File: src/rtl/mips_pkg.sv
// Shared definitions for the MIPS front end: default widths, fixed PC
// values and the next-PC source encoding.
package mips_pkg;

    localparam int unsigned DEF_ADDR_W = 32;
    localparam int unsigned DEF_RAS_DEPTH = 4;
    localparam logic [31:0] DEF_RESET_PC = 32'h0000_0000;
    localparam logic [31:0] DEF_EXC_VECTOR = 32'h0000_0020;

    typedef enum logic [2:0] {
        SRC_SEQ,
        SRC_BR,
        SRC_JMP,
        SRC_JR,
        SRC_EXC,
        SRC_HOLD
    } pc_src_e;

    // Every source other than sequential and hold changes the fetch stream.
    function automatic logic is_redirect(input pc_src_e src);
        return (src == SRC_BR) || (src == SRC_JMP) ||
               (src == SRC_JR) || (src == SRC_EXC);
    endfunction

endpackage

File: src/rtl/ras_stack.sv
// Circular return-address stack with saturating count; pushing onto a
// full stack silently replaces the oldest entry and flags it.
module ras_stack #(
    parameter int unsigned W = 32,
    parameter int unsigned DEPTH = 4
) (
    input  logic         clk_i,
    input  logic         clear_i,
    input  logic         push_i,
    input  logic         pop_i,
    input  logic [W-1:0] push_data_i,
    output logic [W-1:0] top_o,
    output logic         valid_o,
    output logic         overflow_o
);

    localparam int unsigned PTR_W = $clog2(DEPTH);
    localparam int unsigned CNT_W = $clog2(DEPTH + 1);
    localparam logic [CNT_W-1:0] FULL = CNT_W'(DEPTH);

    logic [W-1:0]     mem_q [DEPTH];
    logic [PTR_W-1:0] ptr_q;
    logic [PTR_W-1:0] ptr_d;
    logic [PTR_W-1:0] wr_ptr;
    logic [CNT_W-1:0] cnt_q;
    logic [CNT_W-1:0] cnt_d;
    logic             ovf_q;
    logic             ovf_d;

    // ptr_q names the newest entry; a push lands one slot above it.
    assign wr_ptr = ptr_q + PTR_W'(1);
    assign top_o = mem_q[ptr_q];
    assign valid_o = (cnt_q != '0);
    assign overflow_o = ovf_q;

    always_comb begin
        ptr_d = ptr_q;
        cnt_d = cnt_q;
        ovf_d = 1'b0;
        if (push_i) begin
            ptr_d = wr_ptr;
            if (cnt_q == FULL) begin
                ovf_d = 1'b1;
            end else begin
                cnt_d = cnt_q + CNT_W'(1);
            end
        end else if (pop_i && valid_o) begin
            ptr_d = ptr_q - PTR_W'(1);
            cnt_d = cnt_q - CNT_W'(1);
        end
    end

    always_ff @(posedge clk_i) begin
        if (clear_i) begin
            ptr_q <= '0;
            cnt_q <= '0;
            ovf_q <= 1'b0;
        end else begin
            ptr_q <= ptr_d;
            cnt_q <= cnt_d;
            ovf_q <= ovf_d;
        end
    end

    always_ff @(posedge clk_i) begin
        if (push_i) begin
            mem_q[wr_ptr] <= push_data_i;
        end
    end

endmodule

File: src/rtl/pc_sequencer.sv
// Registered program counter with prioritised next-PC selection, stall
// support and a return-address stack used to check JR targets.
module pc_sequencer
    import mips_pkg::*;
#(
    parameter int unsigned       ADDR_W     = DEF_ADDR_W,
    parameter logic [ADDR_W-1:0] RESET_PC   = ADDR_W'(DEF_RESET_PC),
    parameter logic [ADDR_W-1:0] EXC_VECTOR = ADDR_W'(DEF_EXC_VECTOR),
    parameter int unsigned       RAS_DEPTH  = DEF_RAS_DEPTH
) (
    input  logic              clock,
    input  logic              reset,
    input  logic              stall,
    input  logic              exception,
    input  logic              jal,
    input  logic              jump,
    input  logic              jr,
    input  logic              branchTaken,
    input  logic [ADDR_W-1:0] jumpAdress,
    input  logic [ADDR_W-1:0] jumpRegister,
    input  logic [ADDR_W-1:0] branchAdress,
    output logic [ADDR_W-1:0] pc,
    output logic [ADDR_W-1:0] linkAdress,
    output logic              redirect,
    output logic [ADDR_W-1:0] rasTop,
    output logic              rasValid,
    output logic              rasMismatch,
    output logic              rasOverflow
);

    pc_src_e           src;
    logic [ADDR_W-1:0] pc_q;
    logic [ADDR_W-1:0] pc_d;
    logic              redir_q;
    logic              redir_d;
    logic              mism_q;
    logic              mism_d;
    logic              push;
    logic              pop;

    assign pc = pc_q;
    assign linkAdress = pc_q + ADDR_W'(1);
    assign redirect = redir_q;
    assign rasMismatch = mism_q;

    always_comb begin
        src = SRC_SEQ;
        if (exception) begin
            src = SRC_EXC;
        end else if (stall) begin
            src = SRC_HOLD;
        end else if (jr) begin
            src = SRC_JR;
        end else if (jal || jump) begin
            src = SRC_JMP;
        end else if (branchTaken) begin
            src = SRC_BR;
        end
    end

    always_comb begin
        pc_d = linkAdress;
        unique case (src)
            SRC_EXC:  pc_d = EXC_VECTOR;
            SRC_HOLD: pc_d = pc_q;
            SRC_JR:   pc_d = jumpRegister;
            SRC_JMP:  pc_d = jumpAdress;
            SRC_BR:   pc_d = branchAdress;
            SRC_SEQ:  pc_d = linkAdress;
            default:  pc_d = linkAdress;
        endcase
    end

    // Stack only moves for the source actually chosen, and never under reset.
    assign push = !reset && (src == SRC_JMP) && jal;
    assign pop = !reset && (src == SRC_JR);
    assign redir_d = is_redirect(src);
    assign mism_d = pop && (!rasValid || (rasTop != jumpRegister));

    always_ff @(posedge clock) begin
        if (reset) begin
            pc_q    <= RESET_PC;
            redir_q <= 1'b0;
            mism_q  <= 1'b0;
        end else begin
            pc_q    <= pc_d;
            redir_q <= redir_d;
            mism_q  <= mism_d;
        end
    end

    ras_stack #(
        .W     (ADDR_W),
        .DEPTH (RAS_DEPTH)
    ) u_ras (
        .clk_i       (clock),
        .clear_i     (reset),
        .push_i      (push),
        .pop_i       (pop),
        .push_data_i (linkAdress),
        .top_o       (rasTop),
        .valid_o     (rasValid),
        .overflow_o  (rasOverflow)
    );

endmodule

File: config.mk
export PLATFORM = ihp-sg13g2
export DESIGN_NAME = pc_sequencer
export DESIGN_NICKNAME = d
export VERILOG_FILES = /design/src/rtl/mips_pkg.sv /design/src/rtl/ras_stack.sv /design/src/rtl/pc_sequencer.sv
export SDC_FILE = /design/constraint.sdc
export NUM_CORES = 1
export LEC_CHECK = 0
export ABC_CLOCK_PERIOD_IN_PS = 1500
export BUFFER_PORTS_ARGS = -buffer_cell sg13g2_buf_2
export CELL_PAD_IN_SITES_DETAIL_PLACEMENT = 0
export CELL_PAD_IN_SITES_GLOBAL_PLACEMENT = 1
export CORE_MARGIN = 20
export CORE_UTILIZATION = 30
export CTS_BUF_LIST = sg13g2_buf_4 sg13g2_buf_8
export DETAILED_ROUTE_END_ITERATION = 10
export HOLD_SLACK_MARGIN = 0.02
export PLACE_DENSITY_LB_ADDON = 0.05
export SLEW_MARGIN = 20
export SYNTH_ARGS = -nofsm -noshare
export SYNTH_HDL_FRONTEND = slang
export SYNTH_SLANG_ARGS = --single-unit
File: constraint.sdc
create_clock -name clock -period 1.5 [get_ports clock]
set_input_delay 0.15 -clock clock [delete_from_list [all_inputs] [get_ports clock]]
set_output_delay 0.15 -clock clock [all_outputs]
set_load 0.01 [all_outputs]
==> run summary <==
Top Layer Used -> Metal4
Slew Limit Fails -> 0
Die width -> 279 um
DR iter-0 viols -> 478
Failing checks -> max-fanout violations, negative setup slack
Synth top cells by count -> dfrbpq_1 (170), nand2_1 (104), o21ai_1 (99)
Routed wl Metal4 -> 1390 um
Max-fanout violation count -> 1
Fin crit period -> 1.96 ns
Worst min-delay path category -> in2reg
DIE HEIGHT -> 279 um
CTS tree -> built
Synth area leaders -> dfrbpq_1 (49%), mux4_1 (5.8%), o21ai_1 (5.2%)
First-pass GRT wire length -> 81600 um
Rel. slew slack -> 84.8%
Min Hold Slack -> 0.0585 ns
Core Area -> 55900 sq um
Final period util -> 131%
Max-Cap Viols -> 0
WHS Endpoint -> pc[2]
Reg clk slew, reported paths -> 0.03 ns
Synth area leader -> dfrbpq_1
Rows -> 62
Reg2Reg Setup Slack -> -0.28 ns
Crit Reg-Reg Startpoint -> pc[14]
# IOs -> 204
Worst-skew pair later-pin latency -> 0.31 ns
Post-synth cell types -> 32
Vias -> 9399
Layout cell share with drive strength beyond 1 -> 29.8%
Unrepaired setup endpoints after global routing -> true
Final instance area -> 25500 sq um
Final Core Density -> 45.5%
Power Dens Cells -> 468 nW/um^2
Worst Path Arrival -> 1.81 ns
Max Buffers Root-to-Sink -> 3
# DRC -> 0
DRT antenna net count -> 0
Number of port buffers -> 203
WL Metal3 -> 27200 um
Routability cong. -> 0.516
DP HPWL -> 46700 um
Fmax -> 510 MHz
Vias/cell -> 5.58
Main synth FF type -> dfrbpq_1
Status -> finished, violations left
R2r endpoint -> pc[30]
Clk_skew -> 0.00852 ns
Crit path max fanout -> 6
Final setup violating endpoints -> 137
TritonRoute pass-1 iters -> 5
CP startpoint kind -> flop
Total CTS buffers -> 49
Final net count -> 1781
Wl on Metal2 -> 29400 um
CTS root buf -> buf_8
Gr usage total -> 9.64%
Hold path depth -> 3
WP data required -> 1.35 ns
Pleak -> 2060 nW
Fin. Hold Viols -> 0
Antenna fix cells -> 0
Largest net degree at the start of global routing -> 17
HP Start -> branchAdress[2]
Most frequent cell after synthesis -> dfrbpq_1
Syn-to-layout area delta -> 48.4%
Initial antenna violation count -> 0
Die area -> 77900 sq um
WL per Instance -> 34.4 um
DRT Wirelength -> 58000 um
Worst slew pin tran -> 0.382 ns
Yosys top cell area share -> 48.5%
Warnings from Yosys -> 1
TAP cells -> 0
Synthesized area -> 17200 sq um
Initial core utilization -> 30.7%
Synth Instances -> 1000
Yosys reg bits -> 170
Setup crit end kind -> output port
R2R depth -> 15
Mapped Avg Cell Area -> 17.2 sq um
Maximum vdd drop -> 14.2 mV
Cell area after placement -> 22200 sq um
Vias in the first global route -> 9873
Sequential area share after synthesis -> 48.5%
H-tree Lvls -> 5
Setup ws final -> -0.460 ns
Crit path kind -> reg2out
Congestion Overflow GR -> 0
CTS sink cnt -> 170
==> area by class of cell <==
type	instances	area, sq um
fillers	3478	30500
flip-flops and latches	170	8330
multi-input cells	689	8190
repair buffers	544	6170
tie cells	170	1230
clock buffers	49	1160
inverters	53	312
clock inverters	10	54.4
==> routing by layer <==
metal | track usage [%] | vias to the layer above
Metal1 | - | 4886
Metal2 | 22.3 | 4351
Metal3 | 16.4 | 162
Metal4 | 0.437 | 0
Metal5 | 0 | -
==> worst max-delay path: stages, from the launching register on <==
cell	delay, ns
dfrbpq_1	0.18
nand4_1	0.12
buf_2	0.12
nor4_2	0.12
buf_2	0.14
nand4_1	0.12
buf_4	0.13
buf_8	0.09
buf_8	0.07
nor3_2	0.13
xnor2_1	0.13
inv_1	0.06
buf_2	0.09
==> cell usage in the layout (no fill, tap or decap), types with 8 or more instances in the layout <==
master    instances
a21o_1           12
a21oi_1          59
a21oi_2          28
a221oi_1         37
and2_1           10
buf_1           171
buf_16           10
buf_2           264
buf_4            26
buf_8           120
dfrbpq_1        167
inv_1            54
mux2_1           40
mux4_1           26
nand2_1          96
nand2_2           8
nand2b_1          8
nand3_1          24
nand4_1          23
nor2_1           73
nor3_2           11
nor4_1           10
nor4_2           10
o21ai_1          99
or2_1             9
tiehi           170
xnor2_1          34
xor2_1           28
==> state kept, by name, indices dropped and copies added, names as in the netlist, named ones only <==
signal	flops
pc	32
rasMismatch	1
redirect	1
u_ras.cnt_q	3
u_ras.mem_q	128
u_ras.overflow_o	1
u_ras.ptr_q	2
==> power breakdown <==
| part | total (mW) | switching (mW) | internal (mW) |
|---|---|---|---|
| clock network | 3.90 | 1.48 | 2.41 |
| registers | 6.64 | 0.114 | 6.53 |
| logic | 1.37 | 0.723 | 0.650 |
| total | 11.9 | 2.32 | 9.59 |
==> what timing repair did <==
item	4_1_cts	5_1_grt
resized for setup	110	134
pin swaps	62	68
setup buffers	128	55
hold buffers	2	0
endpoints found under the hold margin	2	0
setup endpoints to repair	128	155
==> worst max-delay path by stage <==
stage          startpoint            endpoint  depth (start not counted)
2_1_floorplan       pc[0]  u_ras.mem_q[0][27]                         10
3_3_place_gp         flop         rasMismatch                          7
3_5_place_dp         flop         rasMismatch                          7
4_1_cts            pc[11]      linkAdress[24]                         12
5_1_grt            pc[14]      linkAdress[28]                         12
6_report           pc[14]      linkAdress[28]                         12
==> logic make-up (layout without fill, tap and decap cells) <==
group	count (synthesis)	after routing	synth area share [%]
mux	67	67	10.1
buf+inv	140	656	5.73
flops	170	170	48.5
xor+xnor	62	62	5.25
compound gates	242	242	14.3
other cells	1	170	0.0423
simple gates	318	318	16.0
==> through the flow <==
stage	std cells	setup TNS (ns)	total power [mW]	worst slack (ns)
after floorplan	1169	-0.283	7.28	-0.0737
after global placement	1545	-11.02	7.92	-0.365
after detailed placement	1545	-10.47	7.92	-0.350
after CTS	1693	-15.70	11.9	-0.432
after global routing	1685	-36.09	12.3	-0.595
final	1685	-19.95	11.9	-0.460
Power figures use the tool's default switching activity.
